## config.mk

```make
export PLATFORM = ihp-sg13g2
export DESIGN_NAME = pc_fetch_ctrl
export DESIGN_NICKNAME = d
export VERILOG_FILES = /design/src/rtl/pc_pkg.sv /design/src/rtl/pc_redirect_buf.sv /design/src/rtl/pc_fetch_ctrl.sv
export SDC_FILE = /design/constraint.sdc
export NUM_CORES = 1
export LEC_CHECK = 0
export BUFFER_PORTS_ARGS = -buffer_cell sg13g2_buf_2
export CORE_MARGIN = 20
export CORE_UTILIZATION = 48
export DETAILED_ROUTE_END_ITERATION = 10
export PLACE_DENSITY_LB_ADDON = 0.12
export SLEW_MARGIN = 10
export SYNTH_ARGS = -nofsm -noshare
export SYNTH_HDL_FRONTEND = slang
export SYNTH_SLANG_ARGS = --single-unit
```

## constraint.sdc

```tcl
create_clock -name clk -period 1.25 [get_ports clk]
set_input_delay 0.0625 -clock clk [delete_from_list [all_inputs] [get_ports clk]]
set_output_delay 0.0625 -clock clk [all_outputs]
set_load 0.005 [all_outputs]
```

## src/rtl/pc_pkg.sv

```systemverilog
// Shared types and default vectors for the fetch PC unit.
// Optional counters live in pc_fetch_ctrl under PC_PERF_EN.
package pc_pkg;

  typedef enum logic {
    PC_REQ  = 1'b0,
    PC_HOLD = 1'b1
  } pc_state_e;

  localparam logic [31:0] PC_RESET_VEC   = 32'h0000_3000;
  localparam logic [31:0] PC_HANDLER_VEC = 32'h0000_4180;
  localparam logic [31:0] PC_TEXT_LO     = 32'h0000_3000;
  localparam logic [31:0] PC_TEXT_HI     = 32'h0000_6ffc;

endpackage

```

## src/rtl/pc_redirect_buf.sv

```systemverilog
// Buffers one redirect seen while a fetch is outstanding and
// resolves the redirect target (IntReq > ERET > pending).
module pc_redirect_buf
  import pc_pkg::*;
#(
  parameter int unsigned ADDR_W = 32,
  parameter logic [ADDR_W-1:0] HANDLER_VEC = ADDR_W'(PC_HANDLER_VEC)
) (
  input  logic              clk,
  input  logic              reset,
  input  logic              wr,
  input  logic              clr,
  input  logic              IntReq,
  input  logic              ERET,
  input  logic [ADDR_W-1:0] EPC,
  output logic              PendValid,
  output logic [ADDR_W-1:0] target
);

  logic              pend_int;
  logic [ADDR_W-1:0] pend_pc;

  // an ERET may replace an older ERET, never an older IntReq
  always_ff @(posedge clk) begin
    if (reset) begin
      PendValid <= 1'b0;
      pend_int  <= 1'b0;
      pend_pc   <= '0;
    end else if (wr) begin
      if (IntReq) begin
        PendValid <= 1'b1;
        pend_int  <= 1'b1;
        pend_pc   <= HANDLER_VEC;
      end else if (!(PendValid && pend_int)) begin
        PendValid <= 1'b1;
        pend_int  <= 1'b0;
        pend_pc   <= EPC;
      end
    end else if (clr) begin
      PendValid <= 1'b0;
      pend_int  <= 1'b0;
    end
  end

  always_comb begin
    target = pend_pc;
    unique case (1'b1)
      IntReq:  target = HANDLER_VEC;
      ERET:    target = EPC;
      default: target = pend_pc;
    endcase
  end

endmodule

```

## src/rtl/pc_fetch_ctrl.sv

```systemverilog
// Fetch PC with req/ack handshake, redirect buffering and range check.
// Define PC_PERF_EN to add FetchCnt/KillCnt/WaitCnt counters.
module pc_fetch_ctrl
  import pc_pkg::*;
#(
  parameter int unsigned ADDR_W = 32,
  parameter logic [ADDR_W-1:0] RESET_VEC   = ADDR_W'(PC_RESET_VEC),
  parameter logic [ADDR_W-1:0] HANDLER_VEC = ADDR_W'(PC_HANDLER_VEC),
  parameter logic [ADDR_W-1:0] TEXT_LO     = ADDR_W'(PC_TEXT_LO),
  parameter logic [ADDR_W-1:0] TEXT_HI     = ADDR_W'(PC_TEXT_HI),
  parameter int unsigned ALIGN_BITS = 2
) (
  input  logic              clk,
  input  logic              reset,
  input  logic              Stall,
  input  logic              IntReq,
  input  logic              ERET,
  input  logic [ADDR_W-1:0] PCI,
  input  logic [ADDR_W-1:0] EPC,
  input  logic              FetchAck,
  output logic [ADDR_W-1:0] PCO,
  output logic              FetchReq,
  output logic              InstrValid,
  output logic              Err
`ifdef PC_PERF_EN
  ,
  output logic [31:0]       FetchCnt,
  output logic [31:0]       KillCnt,
  output logic [31:0]       WaitCnt
`endif
);

  localparam logic [ADDR_W-1:0] ALIGN_MASK =
    ADDR_W'((64'd1 << ALIGN_BITS) - 64'd1);

  pc_state_e         state;
  logic              in_req;
  logic              done;
  logic              ext_redir;
  logic              redir;
  logic              pend_valid;
  logic              pend_wr;
  logic              pend_clr;
  logic [ADDR_W-1:0] target;

  assign Err = ((PCO & ALIGN_MASK) != '0)
             || (PCO < TEXT_LO)
             || (PCO > TEXT_HI);

  assign in_req    = (state == PC_REQ);
  assign ext_redir = IntReq | ERET;
  assign redir     = ext_redir | pend_valid;
  // a faulting PC completes at once without touching memory
  assign done      = in_req & (FetchAck | Err);
  assign FetchReq  = in_req & ~Err;
  assign pend_wr   = in_req & ~done & ext_redir;
  assign pend_clr  = done & redir;

  always_comb begin
    InstrValid = 1'b0;
    unique case (1'b1)
      in_req:  InstrValid = done & ~redir;
      default: InstrValid = ~ext_redir;
    endcase
  end

  pc_redirect_buf #(
    .ADDR_W      (ADDR_W),
    .HANDLER_VEC (HANDLER_VEC)
  ) u_buf (
    .clk       (clk),
    .reset     (reset),
    .wr        (pend_wr),
    .clr       (pend_clr),
    .IntReq    (IntReq),
    .ERET      (ERET),
    .EPC       (EPC),
    .PendValid (pend_valid),
    .target    (target)
  );

  always_ff @(posedge clk) begin
    if (reset) begin
      state <= PC_REQ;
      PCO   <= RESET_VEC;
    end else begin
      case (state)
        PC_REQ: begin
          if (done) begin
            if (redir) begin
              PCO <= target;
            end else if (Stall) begin
              state <= PC_HOLD;
            end else begin
              PCO <= PCI;
            end
          end
        end
        PC_HOLD: begin
          if (ext_redir) begin
            PCO   <= target;
            state <= PC_REQ;
          end else if (!Stall) begin
            PCO   <= PCI;
            state <= PC_REQ;
          end
        end
        default: begin
          state <= PC_REQ;
        end
      endcase
    end
  end

`ifdef PC_PERF_EN
  always_ff @(posedge clk) begin
    if (reset) begin
      FetchCnt <= '0;
      KillCnt  <= '0;
      WaitCnt  <= '0;
    end else begin
      if (done && !redir) FetchCnt <= FetchCnt + 32'd1;
      if (done && redir)  KillCnt  <= KillCnt + 32'd1;
      if (FetchReq && !FetchAck) WaitCnt <= WaitCnt + 32'd1;
    end
  end
`endif

endmodule

```

==> metrics.txt, run 1 <==
proportion of layout cells with a drive suffix above 1=0.266; Sink Count=67; DIE WIDTH=156 um; post-synth top area cell=dfrbpq_1; vias post-DR=3872; routed vias/inst=5.65; CP Data Arrival Time=1.68 ns; cell area after synthesis=6450 um2; Critical-path top delay cell=and2_2; Antenna Cells=0; Max-slew headroom=0.856; max-fanout violation count=1; #FFs+latches synth=67; Final period util=1.18; Max clock buf depth=2; TritonCTS clock tree=built; Mapped Cells=378; Top-Level Pins=105; VDD IR-drop max=9.93 mV; drt wl/cell=25.9 um; DR pass1 iterations=4; f_max=680 MHz; failing checks=max-fanout violations, negative setup slack; RSZ-0062 raised after global routing=true; routability cong.=0.514; static leakage=0.256 uW; Detail Route Antenna Nets=0; first-pass GRT wire length=27100 um; Num CTS Buffers=17; status=finished, violations left; clock latency on the worst-skew pair=0.33 ns; Placed Area=8400 um2; Min-Delay Path Class=in -> reg; crit path kind=reg -> reg; Finished Core Util=0.776; detailed placement HPWL=13000 um; die area=24300 um2; Top delay family on crit path=simple AND/OR/NAND/NOR gates; fin area=9840 um2; CP Buf/Inv Count=3; gr usage total=0.0998; Nets=744; clk slew on worst S/H paths=0.04 ns; largest net degree at the start of global routing=17; worst-margin pin slew=0.360 ns; Tmin final=1.47 ns; Synth warnings=1; grt total ovfl=0; slowest stage delay, CP=0.20 ns; Area Growth Syn to Fin=52.4%; initial core utilization=0.509; IO Port Bufs=104; Final Max Tran Viols=0; antenna violations before repair=0; post-synth cell types=25; worst endpoint required time=1.46 ns; Final Hold Viols=0; Avg Cell Area, Syn=17.1 um2; final wirelength=17700 um; synth top area cells=dfrbpq_1 (51%), a21o_1 (11%), a221oi_1 (7.9%); Taps Inserted=0; vias in the first global route=4061; Core Footprint=12700 um2; Fin Setup TNS=-9.75 ns; H-tree depth=4; PD cells=531 nW/um2; critical-path cell list=nor4_2 -> nand3_1 -> buf_2 -> buf_2 -> nor4_2 -> and2_2 -> buf_4 -> a21o_1; final worst setup slack=-0.220 ns; Rows=29; Startpoint Class=flop; clk_skew=0.00639 ns; Root Driver=buf_4; crit path max fanout=8; 1st-iter DRT viols=220; Yosys top cell area share=0.509; Final setup violation count=66; Max-Cap Viols=0; Seq/Total Area, Yosys=0.509; Worst setup EP type=flop; Die Y-Extent=156 um; # DRC=0
[cells by family (layout without fill, tap and decap cells)]
family                 count (synthesis)  count (layout)  synth area share
multiplexers                           2               2           0.00562
XOR/XNOR                               1               1           0.00225
buffers and inverters                 45             286            0.0506
flip-flops                            67              67             0.509
AND/OR/NAND/NOR                      125             125             0.176
AO/OA/AOI/OAI                        137             137             0.256
other                                  1              67           0.00112
[synthesized netlist by cell type]
cell type	instances
tiehi	1
nand3_1	2
dfrbpq_1	67
nand2_1	39
mux2_1	2
a21oi_1	32
and2_1	30
nor2_1	2
nor4_2	4
inv_1	13
nor2b_1	3
buf_4	1
a22oi_1	3
nand2b_1	3
a21o_1	57
a21oi_2	1
or3_1	1
a221oi_1	35
nor4_1	6
buf_1	22
xnor2_1	1
or4_1	2
o21ai_1	9
buf_2	9
nor3_1	33
[power by group]
group          switching [uW]  internal, uW
clock                     631           994
sequential               26.3          2980
combinational             280           311
[layer usage]
layer	part of all wire	global-route usage	routed length, um
Metal5	0.0017	0	30
Metal4	0.045	0.00722	802
Metal3	0.43	0.151	7610
Metal2	0.52	0.255	9270
[state kept, by name (all words and copies together) (netlist names)]
name             cells
u_buf.pend_int       1
PCO                 32
state                1
u_buf.PendValid      1
u_buf.pend_pc       32
[path summary, 6_finish.rpt]
check | slack (ns) | end | startpoint | depth (start not counted)
max | -0.22 | u_buf.pend_pc[6]$_SDFFE_PP0P_ | PCO[21]$_SDFFE_PP0P_ | 8
max reg2reg | -0.22 | u_buf.pend_pc[6]$_SDFFE_PP0P_ | PCO[21]$_SDFFE_PP0P_ | 8
min | 0.04 | state$_SDFF_PP0_ | IntReq | 3
min reg2reg | 0.30 | PCO[7]$_SDFFE_PP0P_ | PCO[7]$_SDFFE_PP0P_ | 2
[layout make-up]
cell class | count | area [um2]
Clock buffer | 17 | 392
Sequential cell | 67 | 3290
Timing Repair Buffer | 243 | 2600
Tie cell | 67 | 486
Clock inverter | 13 | 70.8
Fill cell | 547 | 2840
Multi-Input combinational cell | 265 | 2930
Inverter | 13 | 70.8
[tightest hold or removal path: stages]
cell	delay (ns)
buf_2	0.08
buf_1	0.12
nor4_1	0.07
[timing repair]
item / in CTS / in global routing
endpoints found under the hold margin: 37 / 0
setup buffers: 13 / 4
gates resized for setup: 30 / 12
pin swaps: 17 / 9
endpoints found under the setup margin: 68 / 69
hold buffers: 37 / 0
[placed cells by master (no fill, tap or decap), drive strengths merged, types with 3 or more instances in the layout]
cell / n
a21o: 57
dlygate4sd3: 37
buf: 223
inv: 26
and2: 30
dfrbpq: 67
tiehi: 67
nand2b: 3
nor2b: 3
a21oi: 33
nor3: 33
nand2: 39
nor4: 10
a221oi: 35
o21ai: 9
a22oi: 3
[metrics by stage]
step | setup slack (ns) | cells | power, uW | hold WS (ns)
2_1_floorplan | 0.00394 | 444 | 3230 | 0.149
3_3_place_gp | -0.194 | 604 | 3480 | 0.256
3_5_place_dp | -0.202 | 604 | 3490 | 0.258
4_1_cts | -0.246 | 683 | 5200 | 0.0224
5_1_grt | -0.295 | 685 | 5390 | 0.0274
6_report | -0.220 | 685 | 5220 | 0.0387
No activity file was read; power rests on OpenSTA's default activity.
==> run 2, diff against run 1 <==
--- a/config.mk
+++ b/config.mk
@@ -7,2 +7,3 @@
 export LEC_CHECK = 0
+export ABC_CLOCK_PERIOD_IN_PS = 1250
 export BUFFER_PORTS_ARGS = -buffer_cell sg13g2_buf_2
@@ -16 +17,2 @@
 export SYNTH_SLANG_ARGS = --single-unit
+export TNS_END_PERCENT = 5
==> constraint.sdc (replaced) <==
create_clock -name clk -period 1.25 [get_ports clk]
set_input_delay 0.25 -clock clk [delete_from_list [all_inputs] [get_ports clk]]
set_output_delay 0.25 -clock clk [all_outputs]
set_load 0.005 [all_outputs]
==> metrics.txt, run 2 (synthesis gave the netlist of run 1 again) <==
routability cong.=0.527; Placed Area=8620 um2; gr usage total=0.0904; Final period util=1.25; reg2reg start=PCO[29]$_SDFFE_PP0P_; Tmin final=1.56 ns; final wirelength=16100 um; clk slew on worst S/H paths=0.03 ns; initial core utilization=0.509; Final Max Tran Viols=0; Final Hold Viols=0; Rows=29; die area=24300 um2; Die Y-Extent=156 um; hold depth=2; 1st-iter DRT viols=293; PD cells=558 nW/um2; Min-Delay Path Class=in -> reg; Nets=704; largest net degree at the start of global routing=17; Startpoint Class=flop; Detail Route Antenna Nets=0; vias in the first global route=3760; failing checks=max-fanout violations, negative setup slack; Worst Min Path Start=IntReq; Num CTS Buffers=17; worst-margin pin slew=0.248 ns; CP Data Arrival Time=1.31 ns; Sink Count=67; drt wl/cell=24.9 um; fill cell count=611; f_max=639 MHz; worst endpoint required time=1.00 ns; Finished Core Util=0.725; antenna violations before repair=0; detailed placement HPWL=12900 um; final worst setup slack=-0.314 ns; DR pass1 iterations=4; crit path kind=reg -> out; Area Growth Syn to Fin=42.5%; Antenna Cells=0; Hold Path End=state$_SDFF_PP0_; most common cell after layout, fill and taps aside=buf_2; vias post-DR=3589; Max-slew headroom=0.901; Max-Cap Viols=0; fin area=9200 um2; Root Driver=buf_4; worst reg2reg path endpoint=u_buf.pend_pc[8]$_SDFFE_PP0P_; clock latency on the worst-skew pair=0.33 ns; Worst R2R Path Depth=8; Worst setup EP type=output pin; proportion of layout cells with a drive suffix above 1=0.273; first-pass GRT wire length=24600 um; max-fanout violation count=1; Top Registers=PCO (32), u_buf.pend_pc (32); H-tree depth=4; reg-to-reg setup timing slack=-0.15 ns; clk_skew=0.00327 ns; status=finished, violations left; static leakage=0.277 uW; crit path max fanout=5; Max clock buf depth=2; pre-CTS WS=-0.164 ns; Core Footprint=12700 um2; IO Port Bufs=104; RSZ-0062 raised after global routing=true; DIE WIDTH=156 um; Taps Inserted=0; routed vias/inst=5.56; most frequent cells in the layout=buf_2 (120), tiehi (67), dfrbpq_1 (65); grt total ovfl=0; # DRC=0; TritonCTS clock tree=built; Top-Level Pins=105; VDD IR-drop max=15.6 mV; Final setup violation count=59
[run 2: cell types whose count changed in the layout (fill, tap and decap cells not counted), moves of 2 or more]
cell and delta:
nor4_2 -3, buf_8 +4, buf_2 -5, nor4_1 +3
nor3_1 +2, nor3_2 -2, buf_4 +2, dlygate4sd3_1 -37
buf_1 -3
[run 2: metal layers]
metal | GRT usage | routed length, um
Metal2 | 0.233 | 8680
Metal5 | 0 | 0
Metal4 | 0 | 399
Metal3 | 0.140 | 6990
[run 2: timing repair]
action                                  4_1_cts  5_1_grt
endpoints found under the setup margin       68       68
pin swaps                                    15        3
gates resized for setup                      12        5
hold buffers                                  0        0
cloned                                        0        0
setup buffers                                 5        1
[run 2: worst max-delay path, stage by stage, from the launching register on]
cell and delay (ns):
dfrbpq_1 0.18, nor4_2 0.18, nand2_1 0.08, buf_4 0.10, or4_1 0.23, a21oi_2 0.08
nor3_1 0.04, buf_2 0.08
[run 2: per-stage QoR]
step | power [uW] | instances | TNS (ns) | hold slack [ns]
2_1_floorplan | 3230 | 444 | -0.225 | 0.286
6_report | 5130 | 645 | -4.02 | 0.103
3_3_place_gp | 3500 | 609 | -7.55 | 0.295
3_5_place_dp | 3510 | 609 | -8.17 | 0.297
5_1_grt | 5300 | 645 | -9.96 | 0.0801
4_1_cts | 5160 | 644 | -4.94 | 0.0899
[run 2: worst max-delay path by stage]
stage | start | end | slack [ns]
3_3_place_gp | PCO[15]$_SDFFE_PP0P_ | InstrValid | -0.17
6_report | PCO[18]$_SDFFE_PP0P_ | InstrValid | -0.31
2_1_floorplan | IntReq | PCO[22]$_SDFFE_PP0P_ | -0.01
5_1_grt | PCO[18]$_SDFFE_PP0P_ | InstrValid | -0.41
3_5_place_dp | PCO[15]$_SDFFE_PP0P_ | PCO[22]$_SDFFE_PP0P_ | -0.16
4_1_cts | PCO[18]$_SDFFE_PP0P_ | InstrValid | -0.35
[run 2: cell type report]
class,instances,area (um2),area share
Sequential cell,67,3290,0.357
Clock inverter,13,70.8,0.00769
Timing Repair Buffer,203,2000,0.218
Inverter,13,70.8,0.00769
Multi-Input combinational cell,265,2890,0.314
Tie cell,67,486,0.0529
Clock buffer,17,392,0.0426
[run 2: report_power, final]
part           internal [uW]  total (uW)  switching (uW)
Clock                    995        1630             637
Combinational            248         502             254
Sequential              2980        3000            23.2
==> run 3, diff against run 2 <==
CORE_UTILIZATION = 45   (was 48)
==> metrics.txt, run 3 (synthesis gave the netlist of run 1 again) <==
routability cong.=0.533; first-pass GRT wire length=24700 um; static leakage=0.327 uW; # DRC=0; Root Driver=buf_4; DR pass1 iterations=4; Critical-path top delay cell=dfrbpq_2; Taps Inserted=0; DIE WIDTH=160 um; clk_skew=0.00468 ns; Num CTS Buffers=17; failing checks=max-fanout violations, negative setup slack; Worst setup EP type=output pin; Final Hold Viols=0; Placed Area=8550 um2; RSZ-0062 raised after global routing=true; Max-slew headroom=0.896; largest net degree at the start of global routing=17; Area Growth Syn to Fin=41.1%; initial core utilization=0.476; Antenna Cells=0; vias post-DR=3566; gr usage total=0.0851; Top delay family on crit path=simple AND/OR/NAND/NOR gates; Detail Route Antenna Nets=0; final wirelength=16100 um; hold slack=0.107 ns; Fin Setup TNS=-13.32 ns; Rows=30; status=finished, violations left; final worst setup slack=-0.356 ns; f_max=623 MHz; PD cells=563 nW/um2; worst-margin pin slew=0.260 ns; worst endpoint required time=1.00 ns; 1st-iter DRT viols=158; routed vias/inst=5.56; most frequent cells in the layout=buf_2 (123), tiehi (67), dfrbpq_1 (64); highest routed layer=Metal5; Final period util=1.28; most frequent CP cell=buf_2; die area=25500 um2; clk slew on worst S/H paths=0.04 ns; detailed placement HPWL=13100 um; critical-path cell list=nor4_2 -> nand3_1 -> buf_2 -> buf_2 -> or3_1 -> nor2_2 -> buf_2; H-tree depth=4; grt total ovfl=0; Top Registers=PCO (32), u_buf.pend_pc (32); max-fanout violation count=1; antenna violations before repair=0; clock latency on the worst-skew pair=0.34 ns; fin area=9100 um2; vias in the first global route=3753; CP Buf/Inv Count=3; drt wl/cell=25.1 um; WL Metal2=8440 um; proportion of layout cells with a drive suffix above 1=0.275; crit path max fanout=2; Sink Count=67; Tmin final=1.61 ns; Core Footprint=13600 um2; Nets=700; WL Metal4=475 um; IO Port Bufs=104; Final Max Tran Viols=0; Max clock buf depth=2; CTS Hold Bufs=0; Min-Delay Path Class=in -> reg; Top-Level Pins=105; TritonCTS clock tree=built; VDD IR-drop max=7.83 mV; fill cell count=719; Startpoint Class=flop; Die Y-Extent=160 um; Metal3 wire len=7130 um; crit path kind=reg -> out; most common cell after layout, fill and taps aside=buf_2; Max-Cap Viols=0; Final setup violation count=68; slowest stage delay, CP=0.19 ns; CP Data Arrival Time=1.36 ns
==> run 3: metal layers <==
metal   track usage  vias up
Metal1            -     1892
Metal2        0.209     1565
Metal3        0.140      105
Metal4            0        4
Metal5            0        -
==> run 3: final cells by class <==
type                    instances  area [um2]  area share
clock buffers                  17         392      0.0430
clock inverters                13        70.8     0.00777
inverters                      13        70.8     0.00777
multi-input cells             265        2880       0.316
flip-flops and latches         67        3290       0.361
tie cells                      67         486      0.0534
repair buffers                199        1920       0.211
==> run 3: what timing repair did <==
item,4_1_cts,5_1_grt
setup buffers,2,3
pin swaps,6,10
gates resized for setup,10,7
gates cloned,0,0
endpoints found under the setup margin,69,68
==> run 3: worst paths after layout <==
| check | start | to | slack (ns) | cells past startpoint |
|---|---|---|---|---|
| setup / recovery | PCO[29]$_SDFFE_PP0P_ | FetchReq | -0.36 | 7 |
| hold / removal | EPC[13] | u_buf.pend_pc[13]$_SDFFE_PP0P_ | 0.11 | 2 |
| setup reg to reg | PCO[29]$_SDFFE_PP0P_ | u_buf.pend_pc[17]$_SDFFE_PP0P_ | -0.31 | 10 |
| hold reg to reg | PCO[7]$_SDFFE_PP0P_ | PCO[7]$_SDFFE_PP0P_ | 0.30 | 2 |
==> run 3: per-stage QoR <==
step	worst slack [ns]	power [uW]	cells	utilization
global placement	-0.285	3490	607	0.631
floorplan	-0.0113	3230	444	-
detailed placement	-0.229	3490	607	0.631
finish	-0.356	5120	641	0.672
CTS	-0.377	5140	638	0.669
global route	-0.446	5290	641	0.672
==> run 3: report_power, final <==
group / switching, uW / internal (uW)
combinational: 248 / 233
clock: 647 / 995
sequential: 23.2 / 2980
total: 918 / 4200
